==> src/rtl/farm_sensor_conditioner_pkg.sv <==
// rtl/farm_sensor_conditioner_pkg.sv - shared types and default timing constants
// Debounce state encoding and default cycle counts shared with the controller's timers.
package farm_sensor_conditioner_pkg;

   typedef enum logic [1:0] {
      LOW_STABLE   = 2'b00,
      CONFIRM_HIGH = 2'b01,
      HIGH_STABLE  = 2'b10,
      CONFIRM_LOW  = 2'b11
   } db_state_e;

   localparam int DB_CYCLES_DEF    = 8;
   localparam int DB_W_DEF         = 4;
   localparam int Q_W_DEF          = 4;
   localparam int DRAIN_CYCLES_DEF = 16;
   localparam int DR_W_DEF         = 5;

endpackage

==> src/rtl/farm_sensor_conditioner_sens_debounce.sv <==
// rtl/farm_sensor_conditioner_sens_debounce.sv - loop detector synchronizer and debounce FSM
// Emits a registered one-cycle rise_pulse on each confirmed low-to-high transition.
module sens_debounce
   import farm_sensor_conditioner_pkg::*;
#(
   parameter int DB_CYCLES = DB_CYCLES_DEF,
   parameter int DB_W      = DB_W_DEF
) (
   input  logic clk,
   input  logic rst_n,
   input  logic sens_raw,
   output logic db_level,
   output logic rise_pulse
);

   localparam logic [DB_W-1:0] DB_LAST = DB_W'(DB_CYCLES - 1);
   localparam logic [DB_W-1:0] DB_ONE  = DB_W'(1);

   logic            sync1_q, sync1_d;
   logic            sync2_q, sync2_d;
   db_state_e       state_q, state_d;
   logic [DB_W-1:0] db_cnt_q, db_cnt_d;
   logic            rise_q, rise_d;

   always_ff @(posedge clk or negedge rst_n) begin
      if (!rst_n) begin
         sync1_q  <= 1'b0;
         sync2_q  <= 1'b0;
         state_q  <= LOW_STABLE;
         db_cnt_q <= '0;
         rise_q   <= 1'b0;
      end else begin
         sync1_q  <= sync1_d;
         sync2_q  <= sync2_d;
         state_q  <= state_d;
         db_cnt_q <= db_cnt_d;
         rise_q   <= rise_d;
      end
   end

   // Any sample agreeing with the current stable level aborts confirmation.
   always_comb begin
      sync1_d  = sens_raw;
      sync2_d  = sync1_q;
      state_d  = state_q;
      db_cnt_d = db_cnt_q;
      case (state_q)
         LOW_STABLE: begin
            if (sync2_q) begin
               state_d  = CONFIRM_HIGH;
               db_cnt_d = DB_ONE;
            end
         end
         CONFIRM_HIGH: begin
            if (!sync2_q) begin
               state_d  = LOW_STABLE;
               db_cnt_d = '0;
            end else if (db_cnt_q == DB_LAST) begin
               state_d  = HIGH_STABLE;
               db_cnt_d = '0;
            end else begin
               db_cnt_d = db_cnt_q + DB_ONE;
            end
         end
         HIGH_STABLE: begin
            if (!sync2_q) begin
               state_d  = CONFIRM_LOW;
               db_cnt_d = DB_ONE;
            end
         end
         CONFIRM_LOW: begin
            if (sync2_q) begin
               state_d  = HIGH_STABLE;
               db_cnt_d = '0;
            end else if (db_cnt_q == DB_LAST) begin
               state_d  = LOW_STABLE;
               db_cnt_d = '0;
            end else begin
               db_cnt_d = db_cnt_q + DB_ONE;
            end
         end
         default: begin
            state_d  = LOW_STABLE;
            db_cnt_d = '0;
         end
      endcase
   end

   always_comb begin
      db_level = (state_q == HIGH_STABLE) || (state_q == CONFIRM_LOW);
      rise_d   = (state_q == CONFIRM_HIGH) && sync2_q && (db_cnt_q == DB_LAST);
   end

   assign rise_pulse = rise_q;

endmodule

==> src/rtl/farm_sensor_conditioner.sv <==
// rtl/farm_sensor_conditioner.sv - farm-road vehicle queue feeding the light controller's c input
// Counts debounced arrivals and drains one vehicle per DRAIN_CYCLES of farm green.
module farm_sensor_conditioner
   import farm_sensor_conditioner_pkg::*;
#(
   parameter int DB_CYCLES    = DB_CYCLES_DEF,
   parameter int DB_W         = DB_W_DEF,
   parameter int Q_W          = Q_W_DEF,
   parameter int DRAIN_CYCLES = DRAIN_CYCLES_DEF,
   parameter int DR_W         = DR_W_DEF
) (
   input  logic           clk,
   input  logic           rst_n,
   input  logic           sens_raw,
   input  logic           fg,
   output logic           c,
   output logic [Q_W-1:0] car_cnt,
   output logic           arrive_pulse,
   output logic           overflow
);

   localparam logic [Q_W-1:0]  Q_MAX   = {Q_W{1'b1}};
   localparam logic [Q_W-1:0]  Q_ONE   = Q_W'(1);
   localparam logic [DR_W-1:0] DR_LAST = DR_W'(DRAIN_CYCLES - 1);
   localparam logic [DR_W-1:0] DR_ONE  = DR_W'(1);

   logic            db_level;
   logic            arrive;
   logic            dec;
   logic [DR_W-1:0] dr_cnt_q, dr_cnt_d;
   logic [Q_W-1:0]  car_cnt_q, car_cnt_d;
   logic            overflow_q, overflow_d;

   sens_debounce #(
      .DB_CYCLES (DB_CYCLES),
      .DB_W      (DB_W)
   ) u_deb (
      .clk        (clk),
      .rst_n      (rst_n),
      .sens_raw   (sens_raw),
      .db_level   (db_level),
      .rise_pulse (arrive_pulse)
   );

   always_ff @(posedge clk or negedge rst_n) begin
      if (!rst_n) begin
         dr_cnt_q   <= '0;
         car_cnt_q  <= '0;
         overflow_q <= 1'b0;
      end else begin
         dr_cnt_q   <= dr_cnt_d;
         car_cnt_q  <= car_cnt_d;
         overflow_q <= overflow_d;
      end
   end

   // The pulse only ever fires on entry to HIGH_STABLE, so db_level is high alongside it.
   always_comb begin
      arrive     = arrive_pulse && db_level;
      dec        = fg && (car_cnt_q != '0) && (dr_cnt_q == DR_LAST);
      dr_cnt_d   = '0;
      car_cnt_d  = car_cnt_q;
      overflow_d = overflow_q;
      if (fg && (car_cnt_q != '0) && !dec) begin
         dr_cnt_d = dr_cnt_q + DR_ONE;
      end
      case ({arrive, dec})
         2'b10: begin
            if (car_cnt_q == Q_MAX) begin
               overflow_d = 1'b1;
            end else begin
               car_cnt_d = car_cnt_q + Q_ONE;
            end
         end
         2'b01:   car_cnt_d = car_cnt_q - Q_ONE;
         default: car_cnt_d = car_cnt_q;
      endcase
   end

   assign car_cnt  = car_cnt_q;
   assign overflow = overflow_q;
   assign c        = (car_cnt_q != '0);

endmodule

==> config.mk <==
export PLATFORM = asap7
export DESIGN_NAME = farm_sensor_conditioner
export DESIGN_NICKNAME = d
export VERILOG_FILES = /design/src/rtl/farm_sensor_conditioner_pkg.sv /design/src/rtl/farm_sensor_conditioner_sens_debounce.sv /design/src/rtl/farm_sensor_conditioner.sv
export SDC_FILE = /design/constraint.sdc
export NUM_CORES = 1
export LEC_CHECK = 0
export BUFFER_PORTS_ARGS = -buffer_cell BUFx2_ASAP7_75t_R
export CORE_ASPECT_RATIO = 0.75
export CORE_MARGIN = 1
export CORE_UTILIZATION = 42
export CORNER = BC
export CTS_CLUSTER_SIZE = 25
export DETAILED_ROUTE_END_ITERATION = 6
export SYNTH_ARGS = -nofsm -noshare
export SYNTH_HDL_FRONTEND = slang
export SYNTH_SLANG_ARGS = --single-unit
==> constraint.sdc <==
# times in ps, capacitances in fF
create_clock -name clk -period 220 [get_ports clk]
set_input_delay 44 -clock clk [delete_from_list [all_inputs] [get_ports clk]]
set_output_delay 44 -clock clk [all_outputs]
set_load 10 [all_outputs]
* Yosys cells after proc, flatten, opt, wreduce, memory -nomap -nowiden *
Index checks and enable logic that the tools add are counted.

cells by class
  $lt $le $gt $ge = 0
  divide/modulo/power cells = 0
  bitwise logic cells = 0
  shifts and indexed selects = 0
  multipliers = 0
  $add $sub $neg = 4
  muxes and demuxes = 16
  equality and inequality tests = 13
  reduce and logical (&&, ||, !) cells = 15

operators by type and width
  operator                                                                 count
  4-bit two-way mux                                                        6
  4-bit case mux with 4 select lines                                       1
  2-bit two-way mux                                                        6
  4-bit by 1-bit adder with 4-bit output, second input constant            2
  2-bit case mux with 4 select lines                                       1
  4-bit case mux with 2 select lines                                       1
  2-bit == test, second input constant                                     3
  1-bit logical AND                                                        6
  2-bit AND reduction                                                      3
  5-bit by 1-bit adder with 5-bit output, second input constant            1
  5-bit by 4-bit == test with 1-bit output, second input constant          1
  5-bit two-way mux                                                        1
  2-bit by 1-bit == test with 1-bit output, second input constant          2
  4-bit by 3-bit == test with 1-bit output, second input constant          1
  4-bit == test, second input constant                                     1
  2-bit inequality test, second input constant                             2
  4-bit AND reduction                                                      1
  4-bit nonzero test                                                       1
  4-bit by 1-bit subtractor with 4-bit output, second input constant       1
  3-bit by 1-bit inequality test with 1-bit output, second input constant  1
  3-bit inequality test, second input constant                             1
  2-bit zero test                                                          1
  2-bit by 1-bit inequality test with 1-bit output, second input constant  1
  2-bit nonzero test                                                       1
  2 further kinds                                                          2

word-level totals
  bits in latches = 0
  bits in read-only memories = 0
  bits in registers = 19
  memories = 0
  bits of input ports = 4
  output and inout bits = 7
  memory bits (writable) = 0

* Longest topological paths before layout *
Gate-level depths: netlist of run 1.

  depth in word-level cells = 6
  depth in mapped cells = 8
  gate-level depth less buffers = 7

* Hierarchy *
A second synthesis of run 1 with hierarchy kept.

unflattened totals
  cells, all modules = 88
  area total of the unflattened synthesis = 13.691 um^2

by module, submodules not included
  module                   times used  area an instance (um^2)  cells each
  farm_sensor_conditioner  1           7.669                    52
  sens_debounce            1           6.022                    36

* Worst setup path after synthesis of run 1 *
OpenSTA, ideal clock, no wires.

  kind = flip-flop to flip-flop
  from = register dr_cnt_q[0]
  to = register car_cnt_q[2] (netlist: car_cnt[2])
  data required time = 205.3 ps
  arrival = 213.9 ps
  path slack = -8.6 ps
  setup time = 14.7 ps
  stages on the path, launching flop included = 8
  path buffers = 0
  period minus slack after synthesis = 228.6 ps
  cells stage by stage = DFFASRHQNx1 -> OR4x1 -> OR4x2 -> INVx1 -> FAx1 -> INVx1 -> AND4x1 -> AO211x2

on the way
  longest elaborated chain between the ends = 5
  elaborated cells on any way between the ends = 8

ends and longest elaborated chain
  element                                                                              line                           text
  start: declaration                                                                   farm_sensor_conditioner.sv:30  logic [DR_W-1:0] dr_cnt_q, dr_cnt_d;
  start signal: assignment                                                             farm_sensor_conditioner.sv:51  dr_cnt_q <= dr_cnt_d;
  5-bit by 4-bit == test with 1-bit output *                                           farm_sensor_conditioner.sv:60  dec = fg && (car_cnt_q != '0) && (dr_cnt_q == DR_LAST);
  1-bit logical AND *                                                                  farm_sensor_conditioner.sv:60
  2-bit == test / 2-bit by 1-bit == test with 1-bit output (equally long branches)     farm_sensor_conditioner.sv:67  case ({arrive, dec})
  2-bit inequality test (no source line) / 2-bit nonzero test (equally long branches)  n/a
  2-bit AND reduction (no source line)                                                 n/a
  end signal: assignment                                                               farm_sensor_conditioner.sv:52  car_cnt_q <= car_cnt_d;
  end: declaration                                                                     farm_sensor_conditioner.sv:31  logic [Q_W-1:0] car_cnt_q, car_cnt_d;

Every way passes the cells marked *; elsewhere a longest branch is shown, timed or not.
A chain may end at the register's enable or synchronous reset.

* Final worst setup path of run 1 *
  from = register dr_cnt_q[2]
  to = register car_cnt_q[2] (netlist: car_cnt[2])

Same word-level chain as after synthesis.

==> reports/qor.yml, run 1 <==
leakage_uw: 0.009405
wl_um: 210
placed_area_sq_um: 17.61
area_delta_synth_final_pct: 24.15
cts_setup_buffers: 0
max_freq_mhz: 4708
worstSetupStartpoint: "dr_cnt_q[2]"
async_flop_share: 1.000
worst_pin_slew_ps: 61.30
nets: 142
clk_latency_ps: 34
synth_area_per_cell_sq_um: 0.1485
crit_path_end_kind: "register"
ir_drop_mv: 3.640
diodes: 0
synthFlopType: "DFFASRHQNx1"
power.density_mw_per_mm2: 15070
slowest_stage: "DFFASRHQNx1"
core_area_sq_um: 32.81
ys_ff_latch: 19
clockBufferDepth: 2
synthCells: 98
portBuffers: 10
cts_tree: "done"
io_pins: 11
holdWs_ps: 6.486
critPathBufInv: 2
grt_pass1_wl_um: 383
slew_headroom: 0.8085
grt_pass1_vias: 929
grtUsagem2: 0.1024
critical_path.cell_chain: "OR4x1 > OR4x2 > INVx2 > FAx1 > INVx1 > AND4x1 > AO211x2"
cts_hold_buf: 0
vias: 936
final_area_sq_um: 18.06
crit_arrival_ps: 234
r2r-start: "dr_cnt_q[2]"
cts_resized: 0
min_from: "sens_raw"
cts_sinks: 19
yosys.area.top_type_share: 0.4950
syn_area_sq_um: 14.55
cts-root-buf: "BUFx2"
grt_use_total: 0.04778
drt_iter0_drc: 8
fillers: 200
synth_warnings: 1
viasPerCell: 5.442
min_period_ps: 212.4
crit_path_max_incr_delay_ps: 46
start_util: 0.4436
die_h_um: 7.097
synth_top_area_cell: "DFFASRHQNx1"
r2r_slack_ps: 8
clkTransAtPathRegs_ps: 23
ant_nets: 0
critPathLaunchType: "register"
skew_ps: 2.675
synth_cell_type_count: 29
gr-total-overflow: 0
synth_commonest_cells: "INVx1 (20), DFFASRHQNx1 (19), NOR2x1 (7), AND3x1 (6)"
grtUsagem4: 0.02384
worstSetupPathType: "register to register"
finalMaxSlewViolations: 0
required_ps: 242
grt_util_m3: 0.09529
grt_max_degree: 20
status: "finished clean"
fin_crit_sh: 0.9655
drt-wirelength-per-cell_um: 1.221
gp_congestion: 0.4894
worstPathMaxFanout: 5
dp_hpwl_um: 168.2
cts_buffers: 3
hold_violations: 0
placed_cells: 168
cap_viol_max_count: 0
grt_busiest_layer: "M2"
dieArea_sq_um: 62.43
htreeDepth: 1
setup_viol: 0
rsz0062_at_grt: "no"
ys_seq_area_frac: 0.4950
crit_family: "simple AND/OR/NAND/NOR gates"
drtPass1Iterations: 3
die_x_um: 8.796
finalNonFillerCells: 172
drcViolationCount: 0
fin_total_pwr_uw: 272.2
row_count: 18
drive_gt1_frac: 0.2794
synthMostInstantiatedCell: "INVx1"
netlist_top_cells_area: "DFFASRHQNx1 (49%), INVx1 (6.0%), NOR2x1 (4.2%), AND3x1 (3.6%), AND4x1 (3.5%)"
hp-class: "input pin to register"
per-stage QoR:
stage | setup TNS, ps | worst slack [ps] | utilization
2_1_floorplan | -5.221 | -5.221 | -
3_3_place_gp | 0 | 14.86 | 0.5369
3_5_place_dp | 0 | 12.17 | 0.5369
4_1_cts | 0 | 7.591 | 0.5507
5_1_grt | 0 | 0.1865 | 0.5507
6_report | 0 | 7.590 | 0.5507
cell type report:
| class | instances | area [sq um] | area share |
|---|---|---|---|
| tie cells | 19 | 0.8311 | 0.04600 |
| clock buffers | 4 | 0.4520 | 0.02502 |
| well taps | 36 | 1.050 | 0.05811 |
| flip-flops and latches | 19 | 7.203 | 0.3987 |
| multi-input cells | 55 | 6.138 | 0.3398 |
| repair buffers | 18 | 1.429 | 0.07910 |
| inverters | 21 | 0.9623 | 0.05327 |
worst reg2reg max path, stage delays in order, from the launching register on:
cell and delay (ps):
DFFASRHQNx1 46, OR4x1 39, OR4x2 36, INVx2 8, FAx1 15, INVx1 15, AND4x1 24, AO211x2 17
flip-flops by register name (all words and copies together), names as in the netlist:
signal            flops
car_cnt               4
u_deb.state_q         2
dr_cnt_q              5
overflow              1
u_deb.db_cnt_q        4
u_deb.rise_pulse      1
u_deb.sync1_q         1
u_deb.sync2_q         1
cell families after synthesis:
family,synth area share
DFF,0.4950
xor gates and xnor gates,0.03407
adders and majority gates,0.01403
buffers and inverters,0.08016
AOI/OAI and AO/OA,0.1373
other,0.003006
and+or+nand+nor,0.2365
routing by layer:
metal  part of all wire  routed length, um
M2                 0.42                 89
M3                 0.48                101
M4                0.062                 13
M5                0.024                  5
M6                    0                  0
M7                    0                  0
worst paths after layout:
check,endpoint,cells after the start
setup / recovery,car_cnt[2],7
hold / removal,u_deb.sync1_q,1
setup reg to reg,car_cnt[2],7
hold reg to reg,u_deb.sync2_q,1
max in group asynchronous,car_cnt[2],1
min in group asynchronous,dr_cnt_q[0],1
power breakdown:
group	internal (uW)	switching (uW)
combinational	28.9	34.2
clock	49.1	39.8
sequential	107	13.4
cells in the final DEF, fill, tap and decap left out, types with 2 or more instances in the layout:
cell type and instances:
AO21x1 5, TIEHIx1 19, AND3x1 6, DFFASRHQNx1 19
NOR2x1 7, AOI21x1 2, AND4x1 5, BUFx2 13
OAI21x1 3, NAND2x1 3, OR4x1 4, INVx1 19
AND2x2 4, OA21x2 3, BUFx3 8
(Power assumes the default switching activity.)
==> inputs of run 2 (changes only) <==
--- a/config.mk
+++ b/config.mk
@@ -10,8 +10,11 @@
 export CORE_MARGIN = 1
 export CORE_UTILIZATION = 42
 export CORNER = BC
+export CTS_CLUSTER_DIAMETER = 25
 export CTS_CLUSTER_SIZE = 25
 export DETAILED_ROUTE_END_ITERATION = 6
+export MAX_ROUTING_LAYER = M5
+export PLACE_DENSITY_LB_ADDON = 0.15
 export SYNTH_ARGS = -nofsm -noshare
 export SYNTH_HDL_FRONTEND = slang
 export SYNTH_SLANG_ARGS = --single-unit
==> run 2 against run 1 <==
Net effect: clock power up 0.8%; via count up 1.1%; sequential share of layout area up 0.19 points; non-clock buffer count down 1; worst hold slack worse by 0.50 ps; first-iteration DRC count rose to 3.6 times the previous value; cell area down 0.48%; fmax down 0.48%; total power up 0.27%; critical endpoint unchanged; largest power group unchanged.
==> reports/qor.yml, run 2 (same netlist as run 1, synthesis figures left out) <==
crit_arrival_ps: 235  # was 234 ps
cts_resized: 0  # unchanged
mostFrequentLayoutCells: "INVx1 (19), DFFASRHQNx1 (19), TIEHIx1 (19)"  # unchanged
htreeDepth: 1  # unchanged
drt-wirelength-per-cell_um: 1.211  # was 1.221 um
area_delta_synth_final_pct: 23.55  # was 24.15%
worst_pin_slew_ps: 61.11  # was 61.30 ps
slowest_stage: "DFFASRHQNx1"  # unchanged
finalMaxSlewViolations: 0  # unchanged
setup_viol: 0  # unchanged
die_x_um: 8.796  # unchanged
max_freq_mhz: 4685  # was 4708 MHz
clk_latency_ps: 34  # about the same
worstSetupPathType: "register to register"  # unchanged
gp_congestion: 0.5085  # was 0.4894
grt_use_total: 0.06069  # was 0.04778
clkTransAtPathRegs_ps: 25  # was 23 ps
finalNonFillerCells: 171  # was 172
start_util: 0.4436  # unchanged
leakage_uw: 0.009249  # was 0.009405 uW
wl_um: 207  # was 210 um
grt_pass1_vias: 871  # was 929
core_area_sq_um: 32.81  # unchanged
cts_setup_buffers: 0  # unchanged
diodes: 0  # unchanged
rsz0062_at_grt: "no"  # unchanged
fillers: 185  # was 200
placed_cells: 167  # was 168
ir_drop_mv: 4.687  # was 3.640 mV
fin_crit_sh: 0.9701  # was 0.9655
final_area_sq_um: 17.98  # was 18.06 sq um
viasPerCell: 5.532  # was 5.442
drcViolationCount: 0  # unchanged
grt_max_degree: 20  # unchanged
dp_hpwl_um: 163.1  # was 168.2 um
required_ps: 242  # about the same
nets: 141  # was 142
dieArea_sq_um: 62.43  # unchanged
cts_sinks: 19  # unchanged
placed_area_sq_um: 17.53  # was 17.61 sq um
largest_reg_flops: 5  # unchanged
crit_path_max_incr_delay_ps: 48  # was 46 ps
drive_gt1_frac: 0.2741  # was 0.2794
hold_violations: 0  # unchanged
vias: 946  # was 936
gr-total-overflow: 0  # unchanged
grt_pass1_wl_um: 375  # was 383 um
worstPathMaxFanout: 5  # unchanged
cap_viol_max_count: 0  # unchanged
ant_nets: 0  # unchanged
tns_ps: 0  # unchanged
critPathBufInv: 2  # unchanged
drtPass1Iterations: 2  # was 3
cts-root-buf: "BUFx2"  # unchanged
hp-class: "input pin to register"  # unchanged
crit_family: "simple AND/OR/NAND/NOR gates"  # unchanged
crit_path_end_kind: "register"  # unchanged
status: "finished clean"  # unchanged
critical_path.cell_chain: "OR4x1 > OR4x2 > INVx2 > FAx1 > INVx1 > AND4x1 > AO211x2"  # unchanged
cts_tree: "done"  # unchanged
skew_ps: 3.016  # was 2.675 ps
holdWs_ps: 5.987  # was 6.486 ps
row_count: 18  # unchanged
regMostFlops: "dr_cnt_q"  # unchanged
slew_headroom: 0.8090  # was 0.8085
die_h_um: 7.097  # unchanged
cts_hold_buf: 0  # unchanged
cts_buffers: 3  # unchanged
portBuffers: 10  # unchanged
power.density_mw_per_mm2: 15180  # was 15,070 mW/mm^2
io_pins: 11  # unchanged
critPathLaunchType: "register"  # unchanged
clockBufferDepth: 2  # unchanged
min_period_ps: 213.4  # was 212.4 ps
post-route-util: 0.5480  # was 0.5507
drt_iter0_drc: 29  # was 8
-- run 2: changes by cell type in the layout (fill, tap and decap cells not counted), sizes merged --
| cell | before | now |
|---|---|---|
| BUF | 22 | 21 |
-- run 2: worst paths after layout --
kind,from,endpoint,slack (ps),cells after the start
max,dr_cnt_q[3],car_cnt[2],7,7
min,sens_raw,u_deb.sync1_q,6,1
max reg2reg,dr_cnt_q[3],car_cnt[2],7,7
min reg2reg,u_deb.sync1_q,u_deb.sync2_q,32,1
max in group asynchronous,rst_n,u_deb.db_cnt_q[0],192,1
min in group asynchronous,rst_n,dr_cnt_q[3],14,1
-- run 2: where the power goes --
part,switching (uW),internal [uW],total [uW],leakage [uW]
Clock,40.6,49.2,89.7,0.000359
Combinational,34.1,28.8,63.0,0.00683
Sequential,13.4,107,120,0.00206
-- run 2: final cells by class --
class / count / area (sq um) / share of cell area
sequential: 19 / 7.203 / 0.4006
multi-input combinational: 55 / 6.138 / 0.3414
timing repair buffer: 17 / 1.341 / 0.07461
tap: 36 / 1.050 / 0.05839
inverter: 21 / 0.9623 / 0.05353
tie: 19 / 0.8311 / 0.04623
clock buffer: 4 / 0.4520 / 0.02514
-- run 2: metrics by stage --
| stage | total power (uW) | setup slack (ps) |
|---|---|---|
| after floorplan | 174.6 | -5.221 |
| after global placement | 185.4 | 14.85 |
| after detailed placement | 186.3 | 11.83 |
| after CTS | 275.0 | 6.784 |
| after global routing | 282.8 | 1.358 |
| final | 272.9 | 6.575 |
-- run 2: metal layers --
| layer | wire (um) | global-route usage | share of wire | vias up |
|---|---|---|---|---|
| M1 | - | - | - | 371 |
| M2 | 85 | 0.1071 | 0.41 | 531 |
| M3 | 102 | 0.08796 | 0.49 | 35 |
| M4 | 16 | 0.02384 | 0.077 | 9 |
| M5 | 3 | 0.008547 | 0.014 | 0 |
| M6 | 0 | - | 0 | 0 |
| M7 | 0 | - | 0 | - |
-- run 2: worst reg2reg max path, stage delays in order (launching register included) --
cell	delay [ps]
DFFASRHQNx1	48
OR4x1	37
OR4x2	36
INVx2	8
FAx1	16
INVx1	15
AND4x1	25
AO211x2	17
==> inputs of run 3 (changes only) <==
==> constraint.sdc (replaced) <==
# times in ps, capacitances in fF
create_clock -name clk -period 251 [get_ports clk]
set_input_delay 50.2 -clock clk [delete_from_list [all_inputs] [get_ports clk]]
set_output_delay 50.2 -clock clk [all_outputs]
set_load 10 [all_outputs]
==> run 3 against run 2 <==
Net effect: worst hold slack better by 5.7 ps; setup slack better by 11 ps; sequential power is 10% lower; via count is 2.4% lower.
==> reports/qor.yml, run 3 (same netlist as run 1, synthesis figures left out) <==
row_count: 18  # unchanged
diodes: 0  # unchanged
cts_resized: 0  # unchanged
core_area_sq_um: 32.81  # unchanged
critical_path.cell_chain: "OR4x1 > OR4x2 > INVx1 > FAx1 > INVx1 > AND4x1 > AO211x2"  # was OR4x1 > OR4x2 > INVx2 > FAx1 > INVx1 > AND4x1 > AO211x2
final_common_cell: "INVx1"
drive_gt1_frac: 0.2385  # was 0.2741
min_period_ps: 233.3  # was 213.4 ps
hp-class: "input pin to register"  # unchanged
crit_top_cell: "INVx1"
die_h_um: 7.097  # unchanged
mostFrequentLayoutCells: "INVx1 (20), DFFASRHQNx1 (19), TIEHIx1 (19)"  # was INVx1 (19), DFFASRHQNx1 (19), TIEHIx1 (19)
cts_buffers: 3  # unchanged
cts_setup_buffers: 0  # unchanged
placed_cells: 162  # was 167
largest_reg_flops: 5  # unchanged
required_ps: 275  # was 242 ps
slowest_stage: "DFFASRHQNx1"  # unchanged
status: "finished clean"  # unchanged
crit_path_max_incr_delay_ps: 55  # was 48 ps
clk_latency_ps: 34  # about the same
crit_path_end_kind: "register"  # unchanged
clockBufferDepth: 2  # unchanged
rsz0062_at_grt: "no"  # unchanged
tns_ps: 0  # unchanged
skew_ps: 3.317  # was 3.016 ps
vias: 923  # was 946
io_pins: 11  # unchanged
regMostFlops: "dr_cnt_q"  # unchanged
crit_arrival_ps: 257  # was 235 ps
worstSetupPathType: "register to register"  # unchanged
critPathLaunchType: "register"  # unchanged
clkTransAtPathRegs_ps: 26  # was 25 ps
die_x_um: 8.796  # unchanged
fin_total_pwr_uw: 213.4  # was 272.9 uW
htreeDepth: 1  # unchanged
dieArea_sq_um: 62.43  # unchanged
finalNonFillerCells: 166  # was 171
drt_iter0_drc: 22  # was 29
ir_drop_mv: 3.288  # was 4.687 mV
power.density_mw_per_mm2: 12280  # was 15,180 mW/mm^2
viasPerCell: 5.560  # was 5.532
gr-total-overflow: 0  # unchanged
cap_viol_max_count: 0  # unchanged
final_area_sq_um: 17.38  # was 17.98 sq um
max_freq_mhz: 4287  # was 4685 MHz
grt_use_total: 0.05949  # was 0.06069
grt_pass1_vias: 876  # was 871
crit_family: "simple AND/OR/NAND/NOR gates"  # unchanged
drtPass1Iterations: 2  # unchanged
drcViolationCount: 0  # unchanged
cts_tree: "done"  # unchanged
hold_violations: 0  # unchanged
leakage_uw: 0.008470  # was 0.009249 uW
drt-wirelength-per-cell_um: 1.259  # was 1.211 um
setup_viol: 0  # unchanged
worstPathMaxFanout: 5  # unchanged
dp_hpwl_um: 166.3  # was 163.1 um
critPathBufInv: 2  # unchanged
ant_nets: 0  # unchanged
start_util: 0.4436  # unchanged
fin_crit_sh: 0.9294  # was 0.9701
cts-root-buf: "BUFx2"  # unchanged
wl_um: 209  # was 207 um
finalMaxSlewViolations: 0  # unchanged
cts_sinks: 19  # unchanged
cts_hold_buf: 0  # unchanged
nets: 136  # was 141
worst_pin_slew_ps: 62.41  # was 61.11 ps
placed_area_sq_um: 17.07  # was 17.53 sq um
area_delta_synth_final_pct: 19.44  # was 23.55%
grt_pass1_wl_um: 360  # was 375 um
gp_congestion: 0.5547  # was 0.5085
fillers: 162  # was 185
slew_headroom: 0.8050  # was 0.8090
grt_max_degree: 20  # unchanged
portBuffers: 10  # unchanged
run 3: cell types whose count changed in the layout (fill, tap and decap cells not counted):
cell,previous run,this run
INVx1,19,20
BUFx12,1,0
INVx4,0,1
BUFx3,7,2
INVx2,1,0
run 3: cell type report:
cell class              instances  area [sq um]  area share
multi-input cells              55         6.138      0.3532
clock inverters                 1       0.08748    0.005034
well taps                      36         1.050     0.06040
tie cells                      19        0.8311     0.04782
clock buffers                   3        0.2187     0.01258
inverters                      21        0.9477     0.05453
flip-flops and latches         19         7.203      0.4144
repair buffers                 12        0.9040     0.05201
run 3: report_power, final:
group	switching, uW	internal, uW	total, uW	leakage, uW
registers	13.9	93.6	108	0.00206
logic	26.7	22.7	49.4	0.00621
clock network	37.6	18.9	56.4	0.000196
total	78.1	135	213	0.00847
run 3: final timing paths:
check,slack [ps],to,startpoint,cells after the start
setup reg to reg,18,car_cnt[2],dr_cnt_q[1],7
min in group asynchronous,20,u_deb.db_cnt_q[1],rst_n,1
hold reg to reg,32,u_deb.sync2_q,u_deb.sync1_q,1
max in group asynchronous,217,car_cnt[0],rst_n,1
hold / removal,12,u_deb.sync1_q,sens_raw,1
setup / recovery,18,car_cnt[2],dr_cnt_q[1],7
run 3: per-stage QoR:
step / setup slack [ps] / utilization / hold slack [ps]
2_1_floorplan: 22.39 / - / 30.83
3_3_place_gp: 24.07 / 0.5204 / 31.69
3_5_place_dp: 19.61 / 0.5204 / 32.37
4_1_cts: 17.59 / 0.5298 / 10.85
5_1_grt: 12.20 / 0.5298 / 9.179
6_report: 17.73 / 0.5298 / 11.73
run 3: routing by layer:
layer  wire length, um  global-route usage  up-vias
M2                  85              0.1038      520
M4                  16             0.02517        9
M3                 101             0.08429       33
M7                   0                   -        -
M5                   5             0.01068        0
M6                   0                   -        0
M1                   -                   -      361
